===== src/rtl/stdout_buffer.sv =====
// Byte FIFO plus transmit sequencer feeding uart_tx from the core's stdout strobe.
// Optional macro STDOUT_BUFFER_CRLF_EN expands each LF into a CR,LF pair on the wire.
module stdout_buffer #(
    parameter int DEPTH_LOG2 = 4
) (
    input  logic                  clk,
    input  logic                  reset,
    input  logic [7:0]            in_data,
    input  logic                  in_strobe,
    output logic [7:0]            tx_data,
    output logic                  tx_start,
    input  logic                  tx_ready,
    output logic                  empty,
    output logic                  full,
    output logic [DEPTH_LOG2:0]   level,
    output logic                  overflow
);

    localparam int DEPTH = 1 << DEPTH_LOG2;
    localparam logic [DEPTH_LOG2-1:0] PTR_ONE  = DEPTH_LOG2'(1);
    localparam logic [DEPTH_LOG2:0]   LVL_FULL = (DEPTH_LOG2 + 1)'(DEPTH);
    localparam logic [DEPTH_LOG2:0]   LVL_ZERO = (DEPTH_LOG2 + 1)'(0);

    typedef enum logic [1:0] {
        IDLE      = 2'd0,
        START     = 2'd1,
        WAIT_BUSY = 2'd2,
        WAIT_IDLE = 2'd3
    } state_t;

    logic [7:0]            r_mem [DEPTH];
    logic [DEPTH_LOG2-1:0] r_wr_ptr;
    logic [DEPTH_LOG2-1:0] r_rd_ptr;
    logic                  r_strobe_d;
    state_t                r_state;
`ifdef STDOUT_BUFFER_CRLF_EN
    logic                  r_cr_done;
`endif

    logic                  w_rise;
    logic                  w_send;
    logic                  w_pop;
    logic                  w_push;
    logic [7:0]            w_head;
    logic [7:0]            w_tx_byte;
    logic                  w_insert_cr;
    logic [DEPTH_LOG2:0]   w_level_nxt;

    // Push/pop decisions; a pop in the same edge frees the slot for a push into a full FIFO.
    always_comb begin
        w_rise      = in_strobe & ~r_strobe_d;
        w_head      = r_mem[r_rd_ptr];
        w_send      = (r_state == IDLE) && !empty && tx_ready;
`ifdef STDOUT_BUFFER_CRLF_EN
        w_insert_cr = (w_head == 8'h0A) && !r_cr_done;
`else
        w_insert_cr = 1'b0;
`endif
        w_tx_byte   = w_insert_cr ? 8'h0D : w_head;
        w_pop       = w_send && !w_insert_cr;
        w_push      = w_rise && (!full || w_pop);
        w_level_nxt = level + {{DEPTH_LOG2{1'b0}}, w_push} - {{DEPTH_LOG2{1'b0}}, w_pop};
    end

    // Byte storage; contents need no reset since occupancy is tracked separately.
    always_ff @(posedge clk) begin
        if (w_push) begin
            r_mem[r_wr_ptr] <= in_data;
        end
    end

    // Pointers, occupancy flags, strobe history and sticky overflow.
    always_ff @(posedge clk or posedge reset) begin
        if (reset) begin
            r_wr_ptr   <= '0;
            r_rd_ptr   <= '0;
            r_strobe_d <= 1'b0;
            level      <= LVL_ZERO;
            empty      <= 1'b1;
            full       <= 1'b0;
            overflow   <= 1'b0;
        end else begin
            r_strobe_d <= in_strobe;
            if (w_push) begin
                r_wr_ptr <= r_wr_ptr + PTR_ONE;
            end
            if (w_pop) begin
                r_rd_ptr <= r_rd_ptr + PTR_ONE;
            end
            level <= w_level_nxt;
            empty <= (w_level_nxt == LVL_ZERO);
            full  <= (w_level_nxt == LVL_FULL);
            if (w_rise && !w_push) begin
                overflow <= 1'b1;
            end
        end
    end

    // Transmit sequencer: load byte and pulse start, then follow uart_tx busy/idle.
    always_ff @(posedge clk or posedge reset) begin
        if (reset) begin
            r_state   <= IDLE;
            tx_data   <= 8'h00;
            tx_start  <= 1'b0;
`ifdef STDOUT_BUFFER_CRLF_EN
            r_cr_done <= 1'b0;
`endif
        end else begin
            case (r_state)
                IDLE: begin
                    tx_start <= 1'b0;
                    if (w_send) begin
                        tx_data   <= w_tx_byte;
                        tx_start  <= 1'b1;
                        r_state   <= START;
`ifdef STDOUT_BUFFER_CRLF_EN
                        r_cr_done <= w_insert_cr;
`endif
                    end
                end
                START: begin
                    tx_start <= 1'b0;
                    r_state  <= WAIT_BUSY;
                end
                WAIT_BUSY: begin
                    tx_start <= 1'b0;
                    if (!tx_ready) begin
                        r_state <= WAIT_IDLE;
                    end
                end
                WAIT_IDLE: begin
                    tx_start <= 1'b0;
                    if (tx_ready) begin
                        r_state <= IDLE;
                    end
                end
                default: begin
                    tx_start <= 1'b0;
                    r_state  <= IDLE;
                end
            endcase
        end
    end

endmodule


===== config.mk =====
export PLATFORM = ihp-sg13g2
export DESIGN_NAME = stdout_buffer
export DESIGN_NICKNAME = d
export VERILOG_FILES = /design/src/rtl/stdout_buffer.sv
export SDC_FILE = /design/constraint.sdc
export NUM_CORES = 1
export LEC_CHECK = 0
export ABC_AREA = 0
export BUFFER_PORTS_ARGS = -buffer_cell sg13g2_buf_2
export CORE_ASPECT_RATIO = 0.5
export CORE_UTILIZATION = 60
export CTS_CLUSTER_DIAMETER = 60
export CTS_CLUSTER_SIZE = 4
export DETAILED_ROUTE_END_ITERATION = 6
export PLACE_DENSITY = 0.81
export SYNTH_ARGS = -nofsm -noshare
export SYNTH_HDL_FRONTEND = slang
export SYNTH_SLANG_ARGS = --single-unit

===== constraint.sdc =====
create_clock -name clk -period 1.31 [get_ports clk]
set_input_delay 0 -clock clk [delete_from_list [all_inputs] [get_ports clk]]
set_output_delay 0 -clock clk [all_outputs]
set_load 0.005 [all_outputs]

Word level (Yosys, flattened, before mapping)
Memory sizes are Yosys's and may differ from the RTL's. A register that Yosys moved wholly into a read port is not among the register bits.
Index checks and enable logic that the tools add are counted.
{"block": "classes", "n_addsub": 4, "multipliers": 0, "div_mod_pow": 0, "order_cmp": 0, "eq_ne": 7, "n_shift": 0, "n_mux": 8, "bitwise": 2, "reduce_logical": 13}
{"op": "$add 4x1->4 const B", "count": 2}
{"op": "$pmux 2 s4", "count": 1}
{"op": "$mux 2", "count": 3}
{"op": "$ne 2x2->1 const B", "count": 3}
{"op": "$add 5x1->5", "count": 1}
{"op": "$eq 5x5->1 const B", "count": 1}
{"op": "$logic_not 5->1", "count": 1}
{"op": "$sub 5x1->5", "count": 1}
{"op": "$eq 2x2->1 const B", "count": 2}
{"op": "$logic_and 1x1->1", "count": 4}
{"op": "$logic_not 1->1", "count": 3}
{"op": "$mux 1", "count": 3}
{"op": "$reduce_and 3->1", "count": 1}
{"op": "$reduce_or 3->1", "count": 1}
{"op": "$eq 2x1->1 const B", "count": 1}
{"op": "$logic_not 2->1", "count": 1}
{"op": "$pmux 1 s2", "count": 1}
{"op": "$reduce_and 2->1", "count": 1}
{"op": "$and 1x1->1", "count": 1}
{"op": "$logic_or 1x1->1", "count": 1}
{"op": "$not 1->1", "count": 1}
{"block": "totals", "ff_bits": 20, "latch_bits": 0, "ram_bits": 128, "romBits": 0, "out_inout_bits": 17, "word_cells": 44, "mem_count": 1}
{"name": "r_mem", "depth": 16, "width": 8, "rd": 1, "rd_clocked_by_memory_dff": 1, "write_ports": 1, "line_no": "31", "rtl": "logic [7:0] r_mem [DEPTH];"}

Logic depth before layout (Yosys ltp)
Gate-level depths: netlist of the first run.
{"block": "logic_depth", "word_depth": 8, "ltp_mapped": 7, "mapped_depth_nobuf": 6}

Worst setup path before layout of the first run
OpenSTA, ideal clock, no wires.
{"block": "synth_path", "kind": "register to register", "from": "register r_state[1]", "to": "memory r_mem[7][0]", "setup_time_ns": 0.118, "arrival_ns": 1.014, "required_time_ns": 1.192, "path_slack_ns": 0.179, "path_stages_with_launch": 7, "synth_period_minus_slack_ns": 1.131, "cell_sequence": "dfrbpq_1 > nand2b_2 > o21ai_1 > nand3_1 > or3_1 > buf_8 > mux2_1"}
{"block": "synth_via", "elab_chain_cells": 7}
{"item": "start: declaration", "line_no": "35", "rtl": "state_t r_state;"}
{"item": "start signal: assignment", "line_no": "102", "rtl": "r_state <= IDLE;"}
{"item": "start signal: assignment", "line_no": "115", "rtl": "r_state <= START;"}
{"item": "start signal: assignment", "line_no": "123", "rtl": "r_state <= WAIT_BUSY;"}
{"item": "$logic_not 2->1", "line_no": "53", "rtl": "w_send = (r_state == IDLE) && !empty && tx_ready;"}
{"item": "$logic_and 1x1->1 (2 in a row)", "line_no": "53"}
{"item": "$logic_or 1x1->1", "line_no": "61", "rtl": "w_push = w_rise && (!full || w_pop);"}
{"item": "$logic_and 1x1->1", "line_no": "61"}
{"item": "$mux 1", "line_no": "67", "rtl": "if (w_push) begin"}
{"item": "$mux 1 (not written as such)", "line_no": "68", "rtl": "r_mem[r_wr_ptr] <= in_data;"}
{"item": "end: declaration", "line_no": "31"}
No other way between the ends.

==> tab_implementation.tex, run 1 <==
\begin{tabular}{lr}
\hline
Metric & Value \\
\hline
\multicolumn{2}{l}{\textbf{Global route}} \\
Maximum number of pins on one net before global-route repair & 17 \\
Initial antenna violation count & 0 \\
Number of global-route vias before repair & 4893 \\
Wire length of the first global-routing pass & around 35 mm \\
Overall global routing resource usage & 8.93\% \\
Grt ovf & 0 \\
\multicolumn{2}{l}{\textbf{Timing}} \\
Final TNS setup & 0 ps \\
Min setup slack post-route & 55.7 ps \\
Share of the clock period used by the worst path after layout & 95.7\% \\
Achievable Freq & 797 MHz \\
Max transition margin & 88.1\% \\
RSZ-0062 raised after global routing & yes \\
Pins over their slew limit & 0 \\
Post-route clock skew & between 5 and 6 ps \\
Max-fanout violation count & 1 \\
Transition time of the tightest slew-check pin & 299 ps \\
Number of hold-slack violations in the final timing report & 0 \\
Final critical path time including I/O delays and setup & around 1300 ps \\
Number of endpoints failing setup at the final stage & 0 \\
\multicolumn{2}{l}{\textbf{Cells and area}} \\
Most common cell after layout, fill and taps aside & dfrbpq\_1 \\
N\_diodes & 0 \\
Final nets & 760 \\
Leading cell types in the layout, fill and taps excluded & dfrbpq\_1, mux2\_1, tiehi \\
Final cell count without fillers & 750 \\
Fraction of final layout cells with drive strength greater than 1 & 14.8\% \\
Total non-filler cell area in the finished layout & roughly 16000 µm² \\
Signed area change from the synthesized netlist to the final layout & 23.1\% \\
\multicolumn{2}{l}{\textbf{Detailed routing}} \\
Vias post-DR & 4484 \\
Number of design-rule violations left by the first detailed-router iteration & 294 \\
Metal4 WL & 409 µm \\
Metal2 WL & 11.7 mm \\
Post-DR wirelength/cell & 29.5 µm \\
Number of nets still failing antenna checks after routing & 0 \\
Total iterations of the first detailed-routing run & 4 \\
Total length of routed wires & between 20 and 25 mm \\
Ratio of routed vias to standard cells & 5.98 \\
DRC violation count after routing & 0 \\
Amount of wire on Metal3 after detailed routing & 9.99 mm \\
\multicolumn{2}{l}{\textbf{Worst setup path}} \\
Crit path capture type & flop \\
Data arrival time of the critical path & approximately 1500 ps \\
Kind of start point of the critical path & flop \\
Register-to-Register Path Depth & 4 \\
Critical path fanouts, max & 8 \\
Path type of the worst setup path & reg -> reg \\
Required time at the worst-slack endpoint & approximately 1600 ps \\
\multicolumn{2}{l}{\textbf{Floorplan}} \\
Rows & 27 \\
Number of placed I/O pins & 29 \\
Core area & 21400 µm² \\
DIE AREA & roughly 34000 µm² \\
Tapcell Cnt & 0 \\
Chip Width & approximately 240 µm \\
DIE HEIGHT & 140 µm \\
Initial cell density of the core & 61.7\% \\
\multicolumn{2}{l}{\textbf{Logic synthesis}} \\
Sequential share of the synthesized area & 58.0\% \\
Mapped Area & 13200 µm² \\
Number of distinct standard cells referenced by the synthesized netlist & 32 \\
FF+latch count, synth & roughly 160 \\
Syn\_area\_per\_cell & roughly 26 µm² \\
Primary FF master, synth & dfrbpq\_1 \\
Syn. warnings & 1 \\
Number of cells produced by synthesis & a little over 500 \\
\multicolumn{2}{l}{\textbf{Clock network}} \\
Clock transition time at the flip-flop clock pins of the worst setup and hold paths & 30 ps \\
TritonCTS Buffers & 49 \\
TritonCTS clock tree & built \\
TritonCTS sink count & between 150 and 200 \\
Number of H-tree branching levels & 5 \\
Max Buffers Root-to-Sink & 3 \\
Worst skew pair latency & 370 ps \\
Root Buffer Master & buf\_8 \\
\multicolumn{2}{l}{\textbf{Outcome}} \\
Failing checks & fanout limit \\
Run status & finished with violations \\
\multicolumn{2}{l}{\textbf{Placement}} \\
RD Place Congestion & 0.446 \\
Placement Cell Area & 14500 µm² \\
Port Buffer Count & 28 \\
HPWL after detailed placement & 15.4 mm \\
Pre-CTS worst setup slack & around 27 ps \\
Post-placement cell count & 682 \\
\multicolumn{2}{l}{\textbf{Run}} \\
Max-Cap Viols & 0 \\
\multicolumn{2}{l}{\textbf{Worst hold path}} \\
Worst hold path type & in -> reg \\
Worst Hold Path Cells & 2 \\
\multicolumn{2}{l}{\textbf{Pwr}} \\
Pwr dens & between 1000 and 1500 nW/µm² \\
Worst supply voltage drop on vdd & 0.0125 V \\
Leakage power & roughly 0.46 µW \\
Total Power & roughly 19000 µW \\
\hline
\end{tabular}
where the power goes:
part	switching [µW]	internal, µW
sequential	842	9130
clock	1610	3630
combinational	1550	2630
total	4000	15400
per-stage QoR:
stage               hold WS (ps)  util [%]
finish                       116      75.9
global route                91.9      75.9
CTS                         94.6      75.7
detailed placement           106      67.7
global placement             105      67.7
floorplan                   32.2         -
what timing repair did:
item                                    CTS  global route
endpoints found under the setup margin    1           131
endpoints found under the hold margin    60             0
gates resized for setup                   0             7
pin swaps                                 1             4
hold buffers                             11             0
setup buffers                             0             4
cell usage after synthesis (6+ instances only):
master | n | area, µm²
nor3_1 | 7 | 63.5
a21oi_1 | 6 | 54.4
a22oi_1 | 10 | 108
xnor2_1 | 11 | 160
nor2b_1 | 9 | 81.6
nand2_1 | 19 | 138
inv_1 | 10 | 54.4
buf_2 | 10 | 90.7
buf_1 | 29 | 210
o21ai_1 | 18 | 163
buf_4 | 12 | 174
mux2_1 | 138 | 2500
mux4_1 | 32 | 1220
dfrbpq_1 | 156 | 7640
state kept, by name, indices dropped and copies added, names as in the netlist:
| name | count |
|---|---|
| empty | 1 |
| full | 1 |
| level | 5 |
| overflow | 1 |
| r_mem | 128 |
| r_rd_ptr | 4 |
| r_state | 2 |
| r_strobe_d | 1 |
| r_wr_ptr | 4 |
| tx_data | 8 |
| tx_start | 1 |
per-layer routing:
metal   global-route usage [%]  share of wire, %  vias up
Metal2                    21.6                53     2073
Metal5                       0                 0        -
Metal1                       -                 -     2349
Metal3                    14.8                45       62
Metal4                       0               1.8        0
final timing paths:
kind                              from         end  slack, ps
setup / recovery           r_rd_ptr[0]  tx_data[0]         60
hold / removal               in_strobe  r_strobe_d        120
setup reg to reg           r_rd_ptr[0]  tx_data[0]         60
hold reg to reg               overflow    overflow        280
max in group asynchronous        reset    overflow        670
min in group asynchronous        reset  r_strobe_d        340
area by class of cell:
cell class	instances	area [µm²]
multi-input cells	293	4980
tie cells	128	929
clock inverters	4	21.8
repair buffers	109	1080
fillers	765	5140
flip-flops and latches	156	7640
inverters	11	61.7
clock buffers	49	1500
worst max-delay path, stage by stage (launching register included):
cell	delay, ps
dfrbpq_1	270
buf_4	230
mux4_1	290
mux4_1	200
mux2_1	130
cell families after synthesis:
| kind of cell | after synthesis | synth area share (%) |
|---|---|---|
| mux | 170 | 28.3 |
| compound gates | 41 | 3.18 |
| xor+xnor | 11 | 1.21 |
| other cells | 1 | 0.0551 |
| simple gates | 71 | 5.04 |
| buf+inv | 63 | 4.26 |
| flops | 156 | 58.0 |
(Power assumes the default switching activity.)
==> run 2: changes to the inputs <==
--- a/config.mk
+++ b/config.mk
@@ -12,7 +12,8 @@
 export CTS_CLUSTER_DIAMETER = 60
 export CTS_CLUSTER_SIZE = 4
 export DETAILED_ROUTE_END_ITERATION = 6
-export PLACE_DENSITY = 0.81
+export PLACE_DENSITY_LB_ADDON = 0.12
+export SKIP_CTS_REPAIR_TIMING = 1
 export SYNTH_ARGS = -nofsm -noshare
 export SYNTH_HDL_FRONTEND = slang
 export SYNTH_SLANG_ARGS = --single-unit
==> run 2 against run 1 <==
The flow still finishes with violations (fanout limit). Combinational power increased by 5.5%. Worst hold slack got worse by 110 ps. First-iteration DRC count decreased by 6.8%. Die area unchanged. Sequential cell count unchanged. Cell count increased by 1.9%. Register-to-register slack about the same. Non-clock buffer count increased by 14. Critical endpoint is now r_mem[2][1]. Largest power group unchanged. Highest routed layer unchanged.
==> tab_implementation.tex, run 2 (synthesized netlist as in run 1, its figures left out) <==
\begin{tabular}{lr}
\hline
Metric & Value \\
\hline
\multicolumn{2}{l}{\textbf{Global route}} \\
Metal3 Resource Use GR & 16.9\% \\
Global Route Metal4 Usage & less than 1\% \\
Overall global routing resource usage & 9.25\% \\
Wire length of the first global-routing pass & approximately 36 mm \\
Number of global-route vias before repair & 4947 \\
Grt ovf & 0 \\
Maximum number of pins on one net before global-route repair & 17 \\
Most crowded layer after global routing & Metal2 \\
Initial antenna violation count & 0 \\
Metal2 Use GR & 20.3\% \\
\multicolumn{2}{l}{\textbf{Placement}} \\
Port Buffer Count & 28 \\
HPWL after detailed placement & 16.8 mm \\
RD Place Congestion & 0.436 \\
Placement Cell Area & 14600 µm² \\
\multicolumn{2}{l}{\textbf{Clock network}} \\
TritonCTS clock tree & built \\
TritonCTS Buffers & slightly below 50 \\
TritonCTS sink count & 156 \\
Worst skew pair latency & approximately 370 ps \\
Max Buffers Root-to-Sink & 3 \\
Clock transition time at the flip-flop clock pins of the worst setup and hold paths & 30 ps \\
Number of H-tree branching levels & 5 \\
Root Buffer Master & buf\_8 \\
\multicolumn{2}{l}{\textbf{Pwr}} \\
Switch share & a little over a fifth \\
Sequential group share of total power & 50.8\% \\
Psw & about 4000 µW \\
Cell-internal power & 15500 µW \\
Pwr dens & between 1000 and 1500 nW/µm² \\
Comb pwr share & 22.4\% \\
Worst supply voltage drop on vdd & 0.0126 V \\
Clock power frac & 26.7\% \\
Leakage power & 0.449 µW \\
\multicolumn{2}{l}{\textbf{Worst setup path}} \\
Library cell contributing the largest single delay on the critical path & and3\_2 \\
Data arrival time of the critical path & between 1500 and 2000 ps \\
Critical path fanouts, max & 8 \\
Kind of start point of the critical path & flop \\
Stage delay of the slowest cell on the critical path & 200 ps \\
Cell class contributing the biggest share of worst-path delay & simple AND/OR/NAND/NOR gates \\
Crit path capture type & flop \\
Critical Path, Cell by Cell & nand2b\_2 > o21ai\_1 > buf\_1 > and3\_2 > nand2\_2 > buf\_8 > mux2\_1 \\
Required time at the worst-slack endpoint & 1560 ps \\
Path type of the worst setup path & reg -> reg \\
Number of buffers and inverters on the critical path & 2 \\
\multicolumn{2}{l}{\textbf{Detailed routing}} \\
Total length of routed wires & 23.6 mm \\
DRC violation count after routing & 0 \\
Ratio of routed vias to standard cells & 5.92 \\
Post-DR wirelength/cell & 30.9 µm \\
Number of nets still failing antenna checks after routing & 0 \\
Vias post-DR & roughly 4500 \\
Total iterations of the first detailed-routing run & 4 \\
Number of design-rule violations left by the first detailed-router iteration & around 270 \\
\multicolumn{2}{l}{\textbf{Floorplan}} \\
Chip Width & 245 µm \\
Rows & 27 \\
Tapcell Cnt & 0 \\
DIE AREA & roughly 34000 µm² \\
Number of placed I/O pins & 29 \\
Initial cell density of the core & 61.7\% \\
DIE HEIGHT & 140 µm \\
Core area & 21400 µm² \\
\multicolumn{2}{l}{\textbf{Timing}} \\
Transition time of the tightest slew-check pin & 343 ps \\
Achievable Freq & 795 MHz \\
Final critical path time including I/O delays and setup & 1260 ps \\
Max-fanout violation count & 1 \\
Post-route clock skew & 7.60 ps \\
Max transition margin & 86.3\% \\
Pins over their slew limit & 0 \\
Post-route worst hold slack & 2.83 ps \\
Number of hold-slack violations in the final timing report & 0 \\
RSZ-0062 raised after global routing & yes \\
Share of the clock period used by the worst path after layout & 96.1\% \\
Number of endpoints failing setup at the final stage & 0 \\
\multicolumn{2}{l}{\textbf{Outcome}} \\
Run status & finished with violations \\
Failing checks & fanout limit \\
\multicolumn{2}{l}{\textbf{Cells and area}} \\
Biggest regs & r\_mem x128, tx\_data x8, level x5 \\
Final nets & 774 \\
N\_diodes & 0 \\
Leading cell types in the layout, fill and taps excluded & dfrbpq\_1, mux2\_1, tiehi \\
Flip-flop count of the largest register, all copies and words added & 128 \\
Signed area change from the synthesized netlist to the final layout & 25.0\% \\
Largest register by flop count & r\_mem \\
Total non-filler cell area in the finished layout & 16500 µm² \\
Most common cell after layout, fill and taps aside & dfrbpq\_1 \\
Fraction of final layout cells with drive strength greater than 1 & 16.8\% \\
\multicolumn{2}{l}{\textbf{Worst hold path}} \\
Worst hold path type & in -> async \\
\multicolumn{2}{l}{\textbf{Run}} \\
Max-Cap Viols & 0 \\
\hline
\end{tabular}
[run 2: cell types whose count changed in the layout (fill, tap and decap cells not counted), moves of 6 or more]
cell and delta:
nand2_1 -6, nand2_2 +6, buf_8 +8, buf_1 +9
[run 2: power groups by stage]
| stage | Sequential (µW) | Clock (µW) | Combinational (µW) |
|---|---|---|---|
| floorplan | 9610 | 0 | 3390 |
| global placement | 9960 | 0 | 4130 |
| detailed placement | 10000 | 0 | 4210 |
| CTS | 9970 | 5250 | 4260 |
| global route | 10100 | 5470 | 4720 |
| finish | 9980 | 5250 | 4400 |
[run 2: area by class of cell]
cell class | instances | area [µm²]
fillers | 774 | 4890
flip-flops and latches | 156 | 7650
repair buffers | 123 | 1300
clock buffers | 49 | 1500
tie cells | 128 | 929
clock inverters | 4 | 21.8
inverters | 11 | 61.7
multi-input cells | 293 | 5000
[run 2: stage by stage]
step	utilization [%]	setup WS, ps	instances	power, µW	TNS, ps
after floorplan	-	179	640	13000	0
after global placement	68.3	54.9	692	14100	0
after detailed placement	68.3	-14.8	692	14200	-36.2
after CTS	75.4	-70.7	745	19500	-422
after global routing	77.1	-35.0	764	20300	-689
final	77.1	51.6	764	19600	0
[run 2: routing by layer]
metal | up-vias | wire (µm)
Metal5 | - | 0
Metal4 | 0 | 401
Metal3 | 70 | 11600
Metal2 | 2067 | 11600
Metal1 | 2383 | -
[run 2: path summary, 6_finish.rpt]
| path | slack, ps | endpoint | depth (start not counted) | startpoint |
|---|---|---|---|---|
| worst max register to register | 50 | r_mem[2][1] | 7 | r_state[0] |
| worst min register to register | 280 | overflow | 1 | overflow |
| max in group asynchronous | 990 | empty | 3 | reset |
| worst max-delay path | 50 | r_mem[2][1] | 7 | r_state[0] |
| min in group clk | 50 | r_wr_ptr[1] | 5 | tx_ready |
| worst min-delay path | 3 | r_wr_ptr[2] | 2 | reset |
[run 2: worst reg2reg max path, stage delays in order, from the launching register on]
cell	delay (ps)
dfrbpq_2	190
nand2b_2	110
o21ai_1	160
buf_1	120
and3_2	200
nand2_2	70
buf_8	120
mux2_1	140
==> run 3: changes to the inputs <==
--- a/config.mk
+++ b/config.mk
@@ -13,6 +13,7 @@
 export CTS_CLUSTER_SIZE = 4
 export DETAILED_ROUTE_END_ITERATION = 6
 export PLACE_DENSITY_LB_ADDON = 0.12
+export REMOVE_ABC_BUFFERS = 1
 export SKIP_CTS_REPAIR_TIMING = 1
 export SYNTH_ARGS = -nofsm -noshare
 export SYNTH_HDL_FRONTEND = slang
==> constraint.sdc (replaced) <==
create_clock -name clk -period 1.31 [get_ports clk]
set_input_delay 0.393 -clock clk [delete_from_list [all_inputs] [get_ports clk]]
set_output_delay 0.393 -clock clk [all_outputs]
set_load 0.005 [all_outputs]
==> run 3 against run 2 <==
The flow still finishes with violations (fanout limit). Critical path depth unchanged. Clock power about the same. Via count is 1.0% lower. Register-to-register slack better by 40 ps. Combinational power is 0.9% lower. Setup slack better by 37 ps. Worst hold slack improved by 120 ps. Sequential share of layout area barely moved. Critical endpoint is now r_mem[7][1]. Highest routed layer is now Metal5.
==> tab_implementation.tex, run 3 (synthesized netlist as in run 1, its figures left out) <==
\begin{tabular}{lr}
\hline
Metric & Value \\
\hline
\multicolumn{2}{l}{\textbf{Pwr}} \\
Pwr dens & 1190 nW/µm² \\
Worst supply voltage drop on vdd & 0.0136 V \\
Leakage power & 0.448 µW \\
\multicolumn{2}{l}{\textbf{Floorplan}} \\
Rows & 27 \\
Initial cell density of the core & 61.7\% \\
DIE AREA & 34200 µm² \\
DIE HEIGHT & 140 µm \\
Tapcell Cnt & 0 \\
Number of placed I/O pins & 29 \\
Chip Width & about 240 µm \\
Core area & 21400 µm² \\
\multicolumn{2}{l}{\textbf{Clock network}} \\
TritonCTS clock tree & built \\
Clock transition time at the flip-flop clock pins of the worst setup and hold paths & 30 ps \\
Root Buffer Master & buf\_8 \\
Max Buffers Root-to-Sink & 3 \\
Worst skew pair latency & 380 ps \\
TritonCTS sink count & 156 \\
Number of H-tree branching levels & 5 \\
TritonCTS Buffers & 49 \\
\multicolumn{2}{l}{\textbf{Timing}} \\
Share of the clock period used by the worst path after layout & 93.3\% \\
Max-fanout violation count & 1 \\
Post-route clock skew & 15.7 ps \\
Number of endpoints failing setup at the final stage & 0 \\
Final TNS setup & 0 ps \\
Max transition margin & about nine tenths \\
Number of hold-slack violations in the final timing report & 0 \\
Min setup slack post-route & 88.3 ps \\
Pins over their slew limit & 0 \\
Post-route worst hold slack & $\sim$130 ps \\
Transition time of the tightest slew-check pin & about 260 ps \\
Achievable Freq & 819 MHz \\
Final critical path time including I/O delays and setup & 1220 ps \\
\multicolumn{2}{l}{\textbf{Global route}} \\
Initial antenna violation count & 0 \\
Wire length of the first global-routing pass & 34.8 mm \\
Global Route Metal4 Usage & 0.0513\% \\
Grt ovf & 0 \\
Most crowded layer after global routing & Metal2 \\
Metal2 Use GR & 20.2\% \\
Maximum number of pins on one net before global-route repair & 17 \\
Metal3 Resource Use GR & roughly 16\% \\
Number of global-route vias before repair & 4981 \\
Overall global routing resource usage & 8.89\% \\
\multicolumn{2}{l}{\textbf{Placement}} \\
HPWL after detailed placement & 15.9 mm \\
Pre-CTS worst setup slack & -171 ps \\
RD Place Congestion & 0.457 \\
Post-placement cell count & 709 \\
Port Buffer Count & 28 \\
\multicolumn{2}{l}{\textbf{Cells and area}} \\
Signed area change from the synthesized netlist to the final layout & 24.8\% \\
Final cell count without fillers & roughly 760 \\
Biggest regs & r\_mem x128, tx\_data x8, level x5 \\
Register area & 7640 µm² \\
Combined area of the multi-input logic cells & between 4000 and 5000 µm² \\
Largest register by flop count & r\_mem \\
Fraction of final layout cells with drive strength greater than 1 & approximately 17\% \\
Flip-flop count of the largest register, all copies and words added & 128 \\
N\_diodes & 0 \\
Final nets & 773 \\
Most common cell after layout, fill and taps aside & dfrbpq\_1 \\
Filler cells & 775 \\
Leading cell types in the layout, fill and taps excluded & dfrbpq\_1, mux2\_1, tiehi \\
\multicolumn{2}{l}{\textbf{Detailed routing}} \\
Post-DR wirelength/cell & around 29 µm \\
DRC violation count after routing & 0 \\
Total iterations of the first detailed-routing run & 4 \\
Ratio of routed vias to standard cells & roughly 5.9 \\
Total length of routed wires & roughly 22 mm \\
Number of design-rule violations left by the first detailed-router iteration & 237 \\
Number of nets still failing antenna checks after routing & 0 \\
Vias post-DR & 4474 \\
\multicolumn{2}{l}{\textbf{Worst setup path}} \\
Stage delay of the slowest cell on the critical path & 190 ps \\
Crit path capture type & flop \\
Register-to-Register Path Depth & 7 \\
Required time at the worst-slack endpoint & 1560 ps \\
Critical Path, Cell by Cell & nand2b\_2 > o21ai\_1 > buf\_2 > nand3\_1 > or3\_1 > buf\_2 > mux2\_1 \\
Data arrival time of the critical path & 1470 ps \\
Path type of the worst setup path & reg -> reg \\
Critical path fanouts, max & 4 \\
Kind of start point of the critical path & flop \\
Most repeated library cell on the critical path & buf\_2 \\
Library cell contributing the largest single delay on the critical path & dfrbpq\_1 \\
\multicolumn{2}{l}{\textbf{Outcome}} \\
Failing checks & fanout limit \\
Run status & finished with violations \\
\multicolumn{2}{l}{\textbf{Worst hold path}} \\
Worst hold path type & in -> reg \\
Worst Hold Path Cells & 1 \\
\multicolumn{2}{l}{\textbf{Run}} \\
Max-Cap Viols & 0 \\
\hline
\end{tabular}
## run 3: worst max-delay path, delay by kind of cell, from the launching register on
| family | cells | cell delay (ps) |
|---|---|---|
| compound gates | 1 | 120 |
| buf+inv | 2 | 240 |
| flops | 1 | 190 |
| mux | 1 | 150 |
| simple gates | 3 | 410 |
## run 3: stage by stage
step	power [µW]	instance area [µm²]	utilization [%]
5_1_grt	20300	16400	77.0
2_1_floorplan	13000	13600	-
6_report	19600	16400	77.0
3_5_place_dp	14300	14900	69.8
3_3_place_gp	14200	14900	69.8
4_1_cts	19600	16400	76.9
## run 3: final cells by class
| cell class | instances | share of cell area, % |
|---|---|---|
| clock inverter | 4 | 0.132 |
| multi-input combinational | 293 | 30.3 |
| inverter | 11 | 0.375 |
| clock buffer | 49 | 9.15 |
| timing repair buffer | 122 | 7.96 |
| sequential | 156 | 46.5 |
| tie | 128 | 5.65 |
## run 3: final timing paths
check	start	endpoint	slack, ps
worst min-delay path	in_strobe	r_strobe_d	130
worst min register to register	overflow	overflow	280
max in group asynchronous	reset	tx_data[4]	690
worst max register to register	r_state[0]	r_mem[7][1]	90
worst max-delay path	r_state[0]	r_mem[7][1]	90
min in group asynchronous	reset	empty	390
## run 3: layer usage
metal / routed length (µm) / vias up
Metal1: - / 2389
Metal2: 11100 / 2042
Metal3: 10600 / 41
Metal4: 180 / 2
Metal5: 2 / -
## run 3: report_power, final
group          switching, µW  internal, µW
clock                   1630          3630
combinational           1570          2790
sequential               809          9130
total                   4010         15500
